--- config.mk ---
export PLATFORM = asap7
export DESIGN_NAME = sprite_layer_flat
export DESIGN_NICKNAME = d
export VERILOG_FILES = /design/src/rtl/sprite_mem_if.sv /design/src/rtl/sprite_layer.sv /design/src/flat_wrapper.sv
export SDC_FILE = /design/constraint.sdc
export NUM_CORES = 1
export LEC_CHECK = 0
export BUFFER_PORTS_ARGS = -buffer_cell BUFx2_ASAP7_75t_R
export CAP_MARGIN = 15
export CORE_MARGIN = 1
export CORE_UTILIZATION = 58
export CORNER = BC
export DETAILED_ROUTE_END_ITERATION = 12
export GPL_TIMING_DRIVEN = 0
export PLACE_DENSITY = 0.83
export SETUP_SLACK_MARGIN = 20.0
export SLEW_MARGIN = 20
export SYNTH_ARGS = -nofsm -noshare
export SYNTH_HDL_FRONTEND = slang
export SYNTH_SLANG_ARGS = --single-unit
--- constraint.sdc ---
# times in ps, capacitances in fF
create_clock -name vga_clk -period 420 [get_ports vga_clk]
set_input_delay 42 -clock vga_clk [delete_from_list [all_inputs] [get_ports vga_clk]]
set_output_delay 42 -clock vga_clk [all_outputs]
set_load 5 [all_outputs]
--- src/rtl/sprite_mem_if.sv ---
// sprite_mem_if: bundle between the sprite layer and its sprite ROM/palette.
//
//   rom_address  sprite -> ROM      registered texel address
//   rom_q        ROM    -> sprite   texel index, valid one cycle after rom_address
//   pal_index    sprite -> palette  mirror of rom_q
//   pal_red/green/blue  palette -> sprite, combinational from pal_index
//
// Handshake: there is no valid/ready pair. The link is a fixed-latency,
// free-running stream: the ROM always answers one cycle after an address
// is presented and the palette answers in the same cycle as pal_index.
// Neither side can stall the other.
interface sprite_mem_if #(
  parameter int ADDR_W = 10,
  parameter int IDX_W  = 8
);
  logic [ADDR_W-1:0] rom_address;
  logic [IDX_W-1:0]  rom_q;
  logic [IDX_W-1:0]  pal_index;
  logic [3:0]        pal_red;
  logic [3:0]        pal_green;
  logic [3:0]        pal_blue;

  // Sprite layer side.
  modport master (
    output rom_address,
    output pal_index,
    input  rom_q,
    input  pal_red,
    input  pal_green,
    input  pal_blue
  );

  // ROM + palette side.
  modport slave (
    input  rom_address,
    input  pal_index,
    output rom_q,
    output pal_red,
    output pal_green,
    output pal_blue
  );
endinterface

--- src/rtl/sprite_layer.sv ---
// sprite_layer: places one SPR_W x SPR_H indexed sprite on the VGA raster
// with integer scale (1/2/4/8), horizontal/vertical flip and a transparent
// palette index. Three-stage free-running pipeline:
//   E1  hit test + texel address -> rom_address
//   E2  external ROM registers rom_q
//   E3  palette colour / key test -> red, green, blue, opaque
// Configuration is written into a shadow copy and becomes active only on
// frame_start. Opaque pixels are counted per frame.
//
// Ports:
//   vga_clk, reset          pixel clock, async active-high reset
//   DrawX, DrawY, blank     raster position, 1 = active video
//   frame_start             pulse at first pixel of a frame
//   cfg_we, cfg_*           shadow configuration write
//   mem                     ROM / palette bundle (sprite_mem_if.master)
//   red, green, blue        registered pixel colour
//   opaque                  registered, 1 = sprite pixel shown
//   hit_count_last          opaque-pixel count of the previous frame
module sprite_layer #(
  parameter int SPR_W     = 32,
  parameter int SPR_H     = 32,
  parameter int ADDR_W    = 10,
  parameter int IDX_W     = 8,
  parameter int KEY_INDEX = 0,
  parameter int CNT_W     = 17
) (
  input  logic              vga_clk,
  input  logic              reset,
  input  logic [9:0]        DrawX,
  input  logic [9:0]        DrawY,
  input  logic              blank,
  input  logic              frame_start,
  input  logic              cfg_we,
  input  logic [9:0]        cfg_x,
  input  logic [9:0]        cfg_y,
  input  logic [1:0]        cfg_scale,
  input  logic              cfg_flip_h,
  input  logic              cfg_flip_v,
  input  logic              cfg_enable,
  sprite_mem_if.master      mem,
  output logic [3:0]        red,
  output logic [3:0]        green,
  output logic [3:0]        blue,
  output logic              opaque,
  output logic [CNT_W-1:0]  hit_count_last
);

  localparam int LX_W = $clog2(SPR_W);
  localparam int LY_W = $clog2(SPR_H);

  typedef struct packed {
    logic [9:0] x;
    logic [9:0] y;
    logic [1:0] scale;
    logic       flip_h;
    logic       flip_v;
    logic       enable;
  } cfg_t;

  // Configuration
  cfg_t cfg_in;
  cfg_t sh_q, sh_d;
  cfg_t act_q, act_d;

  // Stage 1
  logic [10:0]       dx, dy;
  logic [13:0]       ext_w, ext_h;
  logic [LX_W-1:0]   lx;
  logic [LY_W-1:0]   ly;
  logic              hit_d;
  logic              hit1_q, blank1_q;
  logic [ADDR_W-1:0] rom_addr_q, rom_addr_d;

  // Stage 2
  logic              hit2_q, blank2_q;

  // Stage 3
  logic              vis;
  logic [3:0]        red_q, green_q, blue_q;
  logic [3:0]        red_d, green_d, blue_d;
  logic              opaque_q;

  // Counter
  logic [CNT_W-1:0]  hit_cnt_q, hit_cnt_d, cnt_next;
  logic [CNT_W-1:0]  hit_last_q, hit_last_d;

  assign cfg_in = {cfg_x, cfg_y, cfg_scale, cfg_flip_h, cfg_flip_v, cfg_enable};

  // frame_start loads from sh_d so a coincident cfg_we writes straight through.
  always_comb begin
    sh_d  = cfg_we ? cfg_in : sh_q;
    act_d = frame_start ? sh_d : act_q;
  end

  // Stage 1: hit test and texel address. The extent is compared in 14 bits
  // (SPR_W << 3 needs more than 11), so overhang past the screen edge simply
  // never matches and is clipped.
  always_comb begin
    dx    = {1'b0, DrawX} - {1'b0, act_q.x};
    dy    = {1'b0, DrawY} - {1'b0, act_q.y};
    ext_w = 14'(SPR_W) << act_q.scale;
    ext_h = 14'(SPR_H) << act_q.scale;
    hit_d = act_q.enable & blank &
            (DrawX >= act_q.x) & (DrawY >= act_q.y) &
            ({3'b000, dx} < ext_w) & ({3'b000, dy} < ext_h);
    lx = LX_W'(dx >> act_q.scale);
    ly = LY_W'(dy >> act_q.scale);
    // Sprite dimensions are powers of two, so N-1-v is a bitwise invert.
    if (act_q.flip_h) lx = ~lx;
    if (act_q.flip_v) ly = ~ly;
    // Address holds on a miss so the ROM output stays quiet off-sprite.
    rom_addr_d = hit_d ? ADDR_W'({ly, lx}) : rom_addr_q;
  end

  // Stage 3: key test and colour select.
  always_comb begin
    vis     = hit2_q & blank2_q & (mem.rom_q != IDX_W'(KEY_INDEX));
    red_d   = vis ? mem.pal_red   : 4'd0;
    green_d = vis ? mem.pal_green : 4'd0;
    blue_d  = vis ? mem.pal_blue  : 4'd0;
  end

  // Counter: saturating increment; frame_start banks the total including
  // the pixel retiring in the same cycle.
  always_comb begin
    cnt_next   = (vis && (hit_cnt_q != {CNT_W{1'b1}})) ? hit_cnt_q + CNT_W'(1) : hit_cnt_q;
    hit_cnt_d  = frame_start ? '0 : cnt_next;
    hit_last_d = frame_start ? cnt_next : hit_last_q;
  end

  always_ff @(posedge vga_clk or posedge reset) begin
    if (reset) begin
      sh_q       <= '0;
      act_q      <= '0;
      hit1_q     <= 1'b0;
      blank1_q   <= 1'b0;
      rom_addr_q <= '0;
      hit2_q     <= 1'b0;
      blank2_q   <= 1'b0;
      red_q      <= 4'd0;
      green_q    <= 4'd0;
      blue_q     <= 4'd0;
      opaque_q   <= 1'b0;
      hit_cnt_q  <= '0;
      hit_last_q <= '0;
    end else begin
      sh_q       <= sh_d;
      act_q      <= act_d;
      hit1_q     <= hit_d;
      blank1_q   <= blank;
      rom_addr_q <= rom_addr_d;
      hit2_q     <= hit1_q;
      blank2_q   <= blank1_q;
      red_q      <= red_d;
      green_q    <= green_d;
      blue_q     <= blue_d;
      opaque_q   <= vis;
      hit_cnt_q  <= hit_cnt_d;
      hit_last_q <= hit_last_d;
    end
  end

  assign mem.rom_address = rom_addr_q;
  assign mem.pal_index   = mem.rom_q;
  assign red             = red_q;
  assign green           = green_q;
  assign blue            = blue_q;
  assign opaque          = opaque_q;
  assign hit_count_last  = hit_last_q;

endmodule

--- src/flat_wrapper.sv ---
// flat-port wrapper written by rule: the top's interface ports become plain ports
module sprite_layer_flat 
#(
  parameter int SPR_W     = 32,
  parameter int SPR_H     = 32,
  parameter int ADDR_W    = 10,
  parameter int IDX_W     = 8,
  parameter int KEY_INDEX = 0,
  parameter int CNT_W     = 17
)
  (vga_clk, reset, DrawX, DrawY, blank, frame_start, cfg_we, cfg_x, cfg_y, cfg_scale, cfg_flip_h, cfg_flip_v, cfg_enable, red, green, blue, opaque, hit_count_last, mem_rom_address, mem_pal_index, mem_rom_q, mem_pal_red, mem_pal_green, mem_pal_blue);
  sprite_mem_if #(.ADDR_W(ADDR_W), .IDX_W(IDX_W)) mem_i ();
  input  logic vga_clk;
  input  logic reset;
  input  logic [9:0] DrawX;
  input  logic [9:0] DrawY;
  input  logic blank;
  input  logic frame_start;
  input  logic cfg_we;
  input  logic [9:0] cfg_x;
  input  logic [9:0] cfg_y;
  input  logic [1:0] cfg_scale;
  input  logic cfg_flip_h;
  input  logic cfg_flip_v;
  input  logic cfg_enable;
  output logic [3:0] red;
  output logic [3:0] green;
  output logic [3:0] blue;
  output logic opaque;
  output logic [CNT_W-1:0] hit_count_last;
  output wire logic [$bits(mem_i.rom_address)-1:0] mem_rom_address;
  output wire logic [$bits(mem_i.pal_index)-1:0] mem_pal_index;
  input wire logic [$bits(mem_i.rom_q)-1:0] mem_rom_q;
  input wire logic [$bits(mem_i.pal_red)-1:0] mem_pal_red;
  input wire logic [$bits(mem_i.pal_green)-1:0] mem_pal_green;
  input wire logic [$bits(mem_i.pal_blue)-1:0] mem_pal_blue;
  assign mem_rom_address = mem_i.rom_address;
  assign mem_pal_index = mem_i.pal_index;
  assign mem_i.rom_q = mem_rom_q;
  assign mem_i.pal_red = mem_pal_red;
  assign mem_i.pal_green = mem_pal_green;
  assign mem_i.pal_blue = mem_pal_blue;
  sprite_layer #(.SPR_W(SPR_W), .SPR_H(SPR_H), .ADDR_W(ADDR_W), .IDX_W(IDX_W), .KEY_INDEX(KEY_INDEX), .CNT_W(CNT_W)) u_core (.vga_clk(vga_clk), .reset(reset), .DrawX(DrawX), .DrawY(DrawY), .blank(blank), .frame_start(frame_start), .cfg_we(cfg_we), .cfg_x(cfg_x), .cfg_y(cfg_y), .cfg_scale(cfg_scale), .cfg_flip_h(cfg_flip_h), .cfg_flip_v(cfg_flip_v), .cfg_enable(cfg_enable), .mem(mem_i), .red(red), .green(green), .blue(blue), .opaque(opaque), .hit_count_last(hit_count_last));
endmodule
==> results of run 1 <==
-- cells by family (layout without fill, tap and decap cells) --
group | Yosys count | in the layout | share of synthesized area
simple gates | 183 | 183 | 0.178
other cells | 1 | 111 | 0.000472
compound gates | 164 | 164 | 0.212
buf+inv | 91 | 242 | 0.0557
fa+ha+maj | 9 | 9 | 0.0143
xor+xnor | 50 | 50 | 0.0865
flops | 111 | 111 | 0.454
-- report_power, final --
group | switching, mW | internal (mW) | total (mW) | leakage, nW
logic | 0.159 | 0.175 | 0.334 | 44.7
registers | 0.0221 | 0.303 | 0.325 | 12.3
clock network | 0.138 | 0.105 | 0.243 | 1.63
-- metal layers --
metal | wire, um | track usage | vias up
M5 | 86 | 0.0401 | 0
M7 | 0 | 0 | -
M6 | 0 | 0 | 0
M4 | 176 | 0.0277 | 75
M1 | - | - | 2417
M3 | 853 | 0.204 | 381
M2 | 626 | 0.227 | 3475
-- placed cells by master (no fill, tap or decap), types with 3 or more instances in the layout --
cell | Yosys | routed
DFFASRHQNx1_ASAP7_75t_R | 111 | 111
OR4x1_ASAP7_75t_R | 4 | 4
OAI21x1_ASAP7_75t_R | 9 | 9
OA211x2_ASAP7_75t_R | 18 | 18
INVx1_ASAP7_75t_R | 56 | 55
OR2x2_ASAP7_75t_R | 19 | 19
NOR3x1_ASAP7_75t_R | 4 | 4
AO31x2_ASAP7_75t_R | 6 | 6
XOR2x2_ASAP7_75t_R | 29 | 29
NAND2x1_ASAP7_75t_R | 35 | 35
AO21x1_ASAP7_75t_R | 53 | 53
OA31x2_ASAP7_75t_R | 12 | 12
NOR2x1_ASAP7_75t_R | 47 | 47
BUFx4_ASAP7_75t_R | 0 | 9
AO221x1_ASAP7_75t_R | 6 | 6
TIEHIx1_ASAP7_75t_R | 1 | 111
AND2x2_ASAP7_75t_R | 49 | 49
XNOR2x2_ASAP7_75t_R | 21 | 21
AOI21x1_ASAP7_75t_R | 11 | 11
MAJx2_ASAP7_75t_R | 7 | 7
OR5x1_ASAP7_75t_R | 4 | 4
OA22x2_ASAP7_75t_R | 3 | 3
BUFx2_ASAP7_75t_R | 32 | 166
OR3x1_ASAP7_75t_R | 19 | 19
OA21x2_ASAP7_75t_R | 38 | 38
-- cell type report --
cell class                 count  area share
multi-input combinational    406       0.402
sequential                   111       0.372
timing repair buffer         135      0.0915
tie                          111      0.0430
buffer                        35      0.0240
tap                           92      0.0237
inverter                      56      0.0219
clock buffer                  13      0.0145
clock inverter                 3     0.00645
-- cells in the mapped netlist (3+ instances only) --
master,number,area [sq um]
XNOR2x2_ASAP7_75t_R,21,3.37
AOI21x1_ASAP7_75t_R,11,1.28
NOR2x1_ASAP7_75t_R,47,4.11
OR4x1_ASAP7_75t_R,4,0.408
BUFx2_ASAP7_75t_R,32,2.33
OR2x2_ASAP7_75t_R,19,1.66
INVx1_ASAP7_75t_R,56,2.45
OR3x1_ASAP7_75t_R,19,1.66
OR5x1_ASAP7_75t_R,4,0.467
OA21x2_ASAP7_75t_R,38,3.88
AO31x2_ASAP7_75t_R,6,1.40
AO21x1_ASAP7_75t_R,53,4.64
AO221x1_ASAP7_75t_R,6,0.875
MAJx2_ASAP7_75t_R,7,0.919
AND2x2_ASAP7_75t_R,49,4.29
OA211x2_ASAP7_75t_R,18,2.10
XOR2x2_ASAP7_75t_R,29,4.65
OA22x2_ASAP7_75t_R,3,0.437
DFFASRHQNx1_ASAP7_75t_R,111,42.1
OAI21x1_ASAP7_75t_R,9,1.05
NAND2x1_ASAP7_75t_R,35,3.06
NOR3x1_ASAP7_75t_R,4,0.642
OA31x2_ASAP7_75t_R,12,2.62
-- worst max-delay path: cells and delay by family, from the launching register on --
family / cells / cell delay, ps
flip-flops: 1 / 55
AND/OR/NAND/NOR: 3 / 84
buffers and inverters: 2 / 36
adder cells (fa/ha/maj): 1 / 21
AO/OA/AOI/OAI: 5 / 113
-- state kept, by name, indices dropped and copies added (netlist names) --
| signal | cells |
|---|---|
| u_core.hit_cnt_q | 17 |
| u_core.green | 4 |
| u_core.act_q | 25 |
| u_core.opaque | 1 |
| u_core.hit1_q | 1 |
| u_core.blank1_q | 1 |
| u_core.sh_q | 25 |
| u_core.hit_count_last | 17 |
| u_core.mem.rom_address | 10 |
| u_core.red | 4 |
| u_core.blue | 4 |
| u_core.blank2_q | 1 |
| u_core.hit2_q | 1 |
-- worst min path at each step --
stage / end / slack (ps) / cells after the start
after floorplan: u_core.blank2_q / 31 / 1
after global placement: u_core.blank2_q / 31 / 1
after detailed placement: u_core.hit2_q / 31 / 1
after CTS: u_core.blue[1] / 0.3 / 2
after global routing: u_core.sh_q[17] / 0.06 / 2
final: u_core.sh_q[23] / 3 / 2
==> results.yml, run 1 <==
pwr:
  vdd_ir_drop_max_uv: 2660
  power.density_cell_area_nw_per_um2: 7980
  design_power_total_mw: 0.902
  p_leak_nw: 58.6
die:
  die_h_um: 14.6
  std_cell_rows: 46
  floorplan.io_pins: 118
  die-area_sq_um: 214
  die_width_um: 14.6
  start_util: 0.593
  standard_cell_core_area_sq_um: 156
final_layout:
  area_occupied_by_multi_input_gates_sq_um: 45.5
  fin_cells: 962
  postLayoutCellArea_sq_um: 113
  layout.filler_cells: 778
  finalCoreUtilization: 0.723
  antennaDiodeCount: 0
  share_of_post_route_cells_with_drive_strength_above_1: 0.452
  fin_nets: 937
  areaGrowthSynthToFinish_pct: 21.8
  area.sequential_sq_um: 42.1
setup_path:
  critical-path-max-stage-delay_ps: 55
  cp_data_arrival_time_ps: 362
  start_kind: "flip-flop"
  critical_path.slowest_cell: "DFFASRHQNx1_ASAP7_75t_R"
  crit_path_cell_trace: "OR2x2 -> FAx1 -> INVx1 -> OA211x2 -> OA211x2 -> OR3x1 -> OA211x2 -> OR5x1 -> BUFx6f -> OA31x2 -> AOI21x1"
  path_max_fanout: 10
  critical-path-top-cell-by-count: "OA211x2_ASAP7_75t_R"
  critical_path.endpoint_type: "flip-flop"
  ff2ff_setup_slack_ps: 96
  endpoint: "u_core.mem.rom_address[3]"
  worst_setup_path_startpoint: "u_core.act_q[15]"
  worstRegToRegCells: 11
  required_ps: 458
  setup.worst_path.class: "flip-flop to flip-flop"
  worst_r2r_startpoint: "u_core.act_q[15]"
  timing.rr.end: "u_core.mem.rom_address[3]"
place:
  place.detailed.hpwl_um: 1370
  dpl_worst_slack_ps: 98.3
  dpl.cell_count: 928
  dpl_cell_area_sq_um: 109
  gp_congestion: 0.587
  port_buffers: 115
clocking:
  cts_inserted_buffers: 9
  post_cts.resized_instances: 0
  hold_buffers: 13
  h-tree-depth: 3
  insertion_delay_ps: 52
  clk_sinks: 111
  cts_setup_buffers: 0
  clkTransAtPathRegs_ps: 23
  cts.path.max_buffers: 2
  cts_root_buffer: "BUFx4_ASAP7_75t_R"
  tritoncts_clock_tree: "done"
global_routing:
  vias_in_the_first_global_route: 6170
  grt_util_all_layers: 0.102
  grt_start_max_net_pins: 51
  grt_first_pass_wirelength_um: 2840
  grt-ovfl-total: 0
routing:
  first_iter_violations: 151
  route.antenna.remaining_nets: 0
  drt_first_pass_iters: 3
  via_count: 6348
  detail_route.vias_per_cell: 6.60
  detail_route.drc_violations: 0
  drt-wirelength-per-cell_um: 1.81
  total_wire_length_um: 1740
yosys:
  ys_types: 33
  synth-warning-count: 1
  ys_async_rst_share: 1.00
  post_synth_instance_area_sq_um: 92.7
  synth-main-ff-cell: "DFFASRHQNx1_ASAP7_75t_R"
  ys_seq_area_frac: 0.454
  post_syn_area_per_cell_sq_um: 0.152
  number_of_register_bits_inferred_by_synthesis: 111
  syn-instance-count: 609
timing:
  fin_crit_ps: 324
  timing.setup.tns_ps: 0
  achievable_freq_mhz: 3080
  period_share: 0.773
  timing.final.hold_violations: 0
  holdWs_ps: 2.57
  worst_slack_ps: 95.5
  worst-slew-pin-transition_ps: 67.1
  fin_skew_ps: 4.31
  setup-violations-final: 0
  rsz0062_at_grt: "false"
  count_of_final_max_slew_check_failures: 0
  timing.max_slew.rel_slack: 0.790
worst_hold_path:
  hold_class: "input pin to flip-flop"
  hp-start: "cfg_x[8]"
flow_run:
  maxCapViolations: 0
outcome:
  result_of_the_run: "finished clean"
Power figures use the tool's default switching activity.
==> run 2, diff against run 1 <==
ABC_AREA = 1   (was default)
CORE_UTILIZATION = 53   (was 58)
PLACE_DENSITY = 0.79   (was 0.83)
clock period = 290 ps   (was 420 ps; I/O delays follow)
==> results.yml, run 2 <==
routing:
  via_count: 7664
  total_wire_length_um: 2040
  first_iter_violations: 116
  drt-wirelength-per-cell_um: 1.60
  m3WireLength_um: 993
  drt_first_pass_iters: 3
  detail_route.drc_violations: 0
  detail_route.wirelength.m2_um: 788
  detail_route.vias_per_cell: 6.00
  route.antenna.remaining_nets: 0
  highest-signal-layer: "M5"
  detailroute.wirelength.m4_um: 192
timing:
  timing.final.hold_violations: 0
  achievable_freq_mhz: 3600
  period_share: 0.958
  setup-violations-final: 0
  fin_skew_ps: 4.83
  holdWs_ps: 2.91
  fin_crit_ps: 278
  worst-slew-pin-transition_ps: 77.4
  rsz0062_at_grt: "true"
  timing.max_slew.rel_slack: 0.758
  count_of_final_max_slew_check_failures: 0
clocking:
  tritoncts_clock_tree: "done"
  insertion_delay_ps: 52
  clkTransAtPathRegs_ps: 24
  cts.path.max_buffers: 2
  cts_inserted_buffers: 9
  cts_root_buffer: "BUFx4_ASAP7_75t_R"
  clk_sinks: 111
  h-tree-depth: 3
yosys:
  post_synth_instance_area_sq_um: 110
  number_of_register_bits_inferred_by_synthesis: 111
  synth-warning-count: 1
  post_syn_area_per_cell_sq_um: 0.135
  synth-main-ff-cell: "DFFASRHQNx1_ASAP7_75t_R"
  syn-instance-count: 820
  ys_async_rst_share: 1.00
  post_synth_main_area_contributors: "DFFASRHQNx1_ASAP7_75t_R, NOR2x1_ASAP7_75t_R, OAI21x1_ASAP7_75t_R"
  ys_seq_area_frac: 0.381
  netlist_top_cells_count: "NOR2x1_ASAP7_75t_R, DFFASRHQNx1_ASAP7_75t_R, INVx1_ASAP7_75t_R"
  netlist.top_cell.by_area: "DFFASRHQNx1_ASAP7_75t_R"
  synth.most_common_cell: "NOR2x1_ASAP7_75t_R"
  ys_types: 35
  synth_top_cell_area_share: 0.381
die:
  die_width_um: 16.4
  die_h_um: 16.4
  floorplan.io_pins: 118
  start_util: 0.537
  die-area_sq_um: 270
  standard_cell_core_area_sq_um: 206
  std_cell_rows: 53
setup_path:
  critical_path.slowest_cell: "DFFASRHQNx1_ASAP7_75t_R"
  path_max_fanout: 3
  critical-path-max-stage-delay_ps: 51
  setup.worst_path.class: "flip-flop to flip-flop"
  critical_path.endpoint_type: "flip-flop"
  start_kind: "flip-flop"
  required_ps: 328
  cp_data_arrival_time_ps: 316
  crit_path_cell_trace: "NOR2x1 -> INVx2 -> FAx1 -> INVx1 -> NAND2x1 -> AOI21x1 -> BUFx3 -> XOR2x2 -> INVx1 -> OAI21x1 -> OA21x2 -> XOR2x2 -> NAND3x1 -> NAND2x2"
global_routing:
  vias_in_the_first_global_route: 7288
  grt_util_all_layers: 0.0944
  grt_start_max_net_pins: 53
  grt_first_pass_wirelength_um: 3320
  grt-ovfl-total: 0
pwr:
  vdd_ir_drop_max_uv: 3760
  power.density_cell_area_nw_per_um2: 11000
  p_leak_nw: 71.1
final_layout:
  layout_commonest_cell: "BUFx2_ASAP7_75t_R"
  postLayoutCellArea_sq_um: 139
  share_of_post_route_cells_with_drive_strength_above_1: 0.351
  reg.largest.list: "u_core.act_q (25), u_core.sh_q (25)"
  area_occupied_by_multi_input_gates_sq_um: 60.3
  area.sequential_sq_um: 42.1
  fin_nets: 1239
  antennaDiodeCount: 0
  final_cell_mix: "BUFx2_ASAP7_75t_R, NOR2x1_ASAP7_75t_R, DFFASRHQNx1_ASAP7_75t_R, TIEHIx1_ASAP7_75t_R, INVx1_ASAP7_75t_R"
  areaGrowthSynthToFinish_pct: 25.9
  layout.filler_cells: 1079
  fin_cells: 1278
outcome:
  result_of_the_run: "finished clean"
place:
  dpl.cell_count: 1152
  gp_congestion: 0.558
  place.detailed.hpwl_um: 1580
  dpl_cell_area_sq_um: 127
  port_buffers: 114
flow_run:
  maxCapViolations: 0
worst_hold_path:
  hold_class: "input pin to flip-flop"
==> run 2: cell types whose count changed after synthesis, moves of 25 or more <==
cell,change
OA21x2_ASAP7_75t_R,-25
NAND2x1_ASAP7_75t_R,+44
INVx1_ASAP7_75t_R,+48
NOR2x1_ASAP7_75t_R,+92
AOI21x1_ASAP7_75t_R,+44
OAI21x1_ASAP7_75t_R,+53
==> run 2: cells by family (layout without fill, tap and decap cells) <==
group	Yosys count	count (layout)	share of synthesized area
xor gates and xnor gates	47	47	0.0685
and+or+nand+nor	307	308	0.277
AOI/OAI and AO/OA	196	196	0.191
DFF	111	111	0.381
adders and majority gates	3	3	0.00488
other	1	111	0.000396
buffers and inverters	155	396	0.0773
==> run 2: critical path, delay by kind of cell, from the launching register on <==
kind / cells / cell delay [ps]
AO/OA/AOI/OAI: 3 / 47
XOR/XNOR: 2 / 49
adder cells (fa/ha/maj): 1 / 20
buffers and inverters: 4 / 48
flip-flops: 1 / 51
AND/OR/NAND/NOR: 4 / 48
==> run 2: routing by layer <==
metal  track usage  vias to the layer above
M7               0                        -
M6               0                        0
M5          0.0251                        0
M4          0.0279                       62
M3           0.185                      354
M2           0.226                     4115
M1               -                     3133
==> run 2: what timing repair did <==
item	CTS	global route
pin swaps	35	26
hold endpoints to repair	52	9
setup buffers	23	9
endpoints found under the setup margin	13	12
gates resized for setup	6	8
cloned	1	1
hold buffers	67	9
==> run 2: through the flow <==
step	TNS (ps)	utilization	setup WS (ps)	total power [mW]
6_report	0	0.677	12.2	1.53
5_1_grt	0	0.677	3.17	1.58
3_3_place_gp	-1025	0.616	-19.2	1.12
3_5_place_dp	-207	0.620	-21.8	1.13
4_1_cts	0	0.668	6.88	1.52
2_1_floorplan	-27.3	-	-3.03	1.05
==> run 2: cell type report <==
type,count,share of cell area
Multi-Input combinational cell,554,0.433
Sequential cell,111,0.303
Timing Repair Buffer,225,0.129
Inverter,111,0.0362
Tie cell,111,0.0349
Buffer,44,0.0258
Tap cell,106,0.0222
Clock buffer,11,0.00954
Clock inverter,5,0.00671
==> run 2: report_power, final <==
part	internal, mW	switching [mW]
logic	0.306	0.430
registers	0.430	0.0197
clock network	0.130	0.211
total	0.867	0.660
==> run 2: path summary, 6_finish.rpt <==
path,from,cells after the start,end,slack [ps]
min in group asynchronous,reset,4,u_core.mem.rom_address[0],6
setup / recovery,u_core.act_q[15],14,u_core.mem.rom_address[1],12
max in group asynchronous,reset,6,u_core.act_q[4],176
hold / removal,blank,3,u_core.blank1_q,3
setup reg to reg,u_core.act_q[15],14,u_core.mem.rom_address[1],12
hold reg to reg,u_core.blank1_q,1,u_core.blank2_q,31
==> run 3, diff against run 2 <==
PLACE_DENSITY = 0.76   (was 0.79)
==> results.yml, run 3 (synthesis results as in run 2) <==
setup_path:
  worst-path-buf-inv: 3
  critical_path.slowest_cell: "DFFASRHQNx1_ASAP7_75t_R"
  crit_path_cell_trace: "NOR2x1 -> INVx2 -> FAx1 -> INVx1 -> NAND3x1 -> AOI21x1 -> OAI21x1 -> NAND2x1 -> OAI21x1 -> NOR2x2 -> NAND2x2 -> BUFx6f -> OAI21x1 -> NAND2x2"
  worst_r2r_startpoint: "u_core.act_q[5]"
  worst_path_dominant_cell_family: "simple AND/OR/NAND/NOR gates"
  worstRegToRegCells: 14
  critical_path.endpoint_type: "flip-flop"
  start_kind: "flip-flop"
  timing.rr.end: "u_core.mem.rom_address[7]"
  endpoint: "u_core.mem.rom_address[7]"
  path_depth: 14
  ff2ff_setup_slack_ps: 17
  path_max_fanout: 5
  worst_setup_path_startpoint: "u_core.act_q[5]"
  setup.worst_path.class: "flip-flop to flip-flop"
  required_ps: 329
  critical-path-max-stage-delay_ps: 53
  critical-path-top-cell-by-count: "OAI21x1_ASAP7_75t_R"
  cp_data_arrival_time_ps: 312
pwr:
  netSwitchingPower_mw: 0.653
  pwr-share-clk: 0.217
  power_frac_seq: 0.300
  intPower_mw: 0.848
  comb_power_share: 0.483
  power.density_cell_area_nw_per_um2: 10800
  swShare: 0.435
  vdd_ir_drop_max_uv: 3950
  p_leak_nw: 71.4
clocking:
  clkTransAtPathRegs_ps: 24
  cts_inserted_buffers: 9
  cts_root_buffer: "BUFx4_ASAP7_75t_R"
  insertion_delay_ps: 52
  tritoncts_clock_tree: "done"
  h-tree-depth: 3
  clk_sinks: 111
  cts.path.max_buffers: 2
outcome:
  result_of_the_run: "finished clean"
die:
  floorplan.io_pins: 118
  die_width_um: 16.4
  die_h_um: 16.4
  start_util: 0.537
  standard_cell_core_area_sq_um: 206
  die-area_sq_um: 270
  std_cell_rows: 53
worst_hold_path:
  hold_class: "input pin to flip-flop"
routing:
  detail_route.wirelength.m2_um: 807
  route.antenna.remaining_nets: 0
  detail_route.drc_violations: 0
  total_wire_length_um: 2040
  via_count: 7765
  detail_route.vias_per_cell: 6.04
  m3WireLength_um: 965
  first_iter_violations: 93
  detailroute.wirelength.m4_um: 187
  drt-wirelength-per-cell_um: 1.59
  drt_first_pass_iters: 4
global_routing:
  grt-ovfl-total: 0
  grt_first_pass_wirelength_um: 3370
  grt_start_max_net_pins: 48
  vias_in_the_first_global_route: 7358
  grt_util_all_layers: 0.0950
final_layout:
  area_occupied_by_multi_input_gates_sq_um: 60.0
  layout.filler_cells: 1093
  antennaDiodeCount: 0
  fin_cells: 1285
  final_cell_mix: "BUFx2_ASAP7_75t_R, NOR2x1_ASAP7_75t_R, DFFASRHQNx1_ASAP7_75t_R, TIEHIx1_ASAP7_75t_R, INVx1_ASAP7_75t_R"
  reg.largest.list: "u_core.act_q (25), u_core.sh_q (25)"
  fin_nets: 1246
  postLayoutCellArea_sq_um: 139
  area.sequential_sq_um: 42.1
  areaGrowthSynthToFinish_pct: 25.9
  share_of_post_route_cells_with_drive_strength_above_1: 0.354
  layout_commonest_cell: "BUFx2_ASAP7_75t_R"
timing:
  period_share: 0.942
  fin_skew_ps: 4.71
  setup-violations-final: 0
  worst-slew-pin-transition_ps: 71.0
  count_of_final_max_slew_check_failures: 0
  timing.max_slew.rel_slack: 0.778
  fin_crit_ps: 273
  timing.final.hold_violations: 0
  rsz0062_at_grt: "true"
  achievable_freq_mhz: 3660
place:
  dpl_cell_area_sq_um: 127
  gp_congestion: 0.559
  dpl.cell_count: 1152
  port_buffers: 114
  place.detailed.hpwl_um: 1570
flow_run:
  maxCapViolations: 0
==> run 3: layout make-up <==
cell class / count / share of cell area
tap: 106 / 0.0222
inverter: 111 / 0.0361
multi-input combinational: 553 / 0.432
sequential: 111 / 0.303
timing repair buffer: 233 / 0.133
clock inverter: 6 / 0.00556
buffer: 44 / 0.0258
tie: 111 / 0.0349
clock buffer: 10 / 0.00828
==> run 3: worst min path at each step <==
| stage | from | end | slack (ps) | cells past startpoint |
|---|---|---|---|---|
| finish | cfg_we | u_core.sh_q[1] | 3 | 2 |
| global route | cfg_we | u_core.sh_q[1] | 0.3 | 2 |
| CTS | cfg_scale[0] | u_core.sh_q[3] | 0.3 | 3 |
| detailed placement | u_core.blank1_q | u_core.blank2_q | 31 | 1 |
| global placement | u_core.blank1_q | u_core.blank2_q | 31 | 1 |
| floorplan | blank | u_core.blank1_q | 19 | 0 |
==> run 3: stage by stage <==
stage               utilization  power, mW  setup TNS, ps  worst slack [ps]  hold slack [ps]
finish                    0.677       1.50              0              16.8             3.02
global route              0.677       1.56              0              5.43            0.306
CTS                       0.668       1.49              0              10.4            0.271
detailed placement        0.620       1.13           -204             -22.0             31.1
global placement          0.616       1.13          -1360             -21.8             31.0
floorplan                     -       1.05          -27.3             -3.03             19.0
==> run 3: timing repair <==
item,4_1_cts,5_1_grt
resized for setup,5,6
setup buffers,25,11
endpoints found under the hold margin,59,6
cloned,1,1
hold buffers,73,6
pin swaps,33,26
endpoints found under the setup margin,13,12
==> run 3: metal layers <==
metal | track usage | share of wire | vias up
M1 | - | - | 3146
M3 | 0.185 | 0.47 | 382
M7 | 0 | 0 | -
M5 | 0.0291 | 0.039 | 0
M6 | 0 | 0 | 0
M4 | 0.0261 | 0.092 | 67
M2 | 0.227 | 0.40 | 4170
==> run 3: power by group through the flow <==
stage	registers, mW	clock network (mW)	logic [mW]
4_1_cts	0.450	0.329	0.711
2_1_floorplan	0.465	0	0.584
5_1_grt	0.452	0.345	0.760
3_3_place_gp	0.468	0	0.658
3_5_place_dp	0.466	0	0.666
6_report	0.450	0.325	0.725
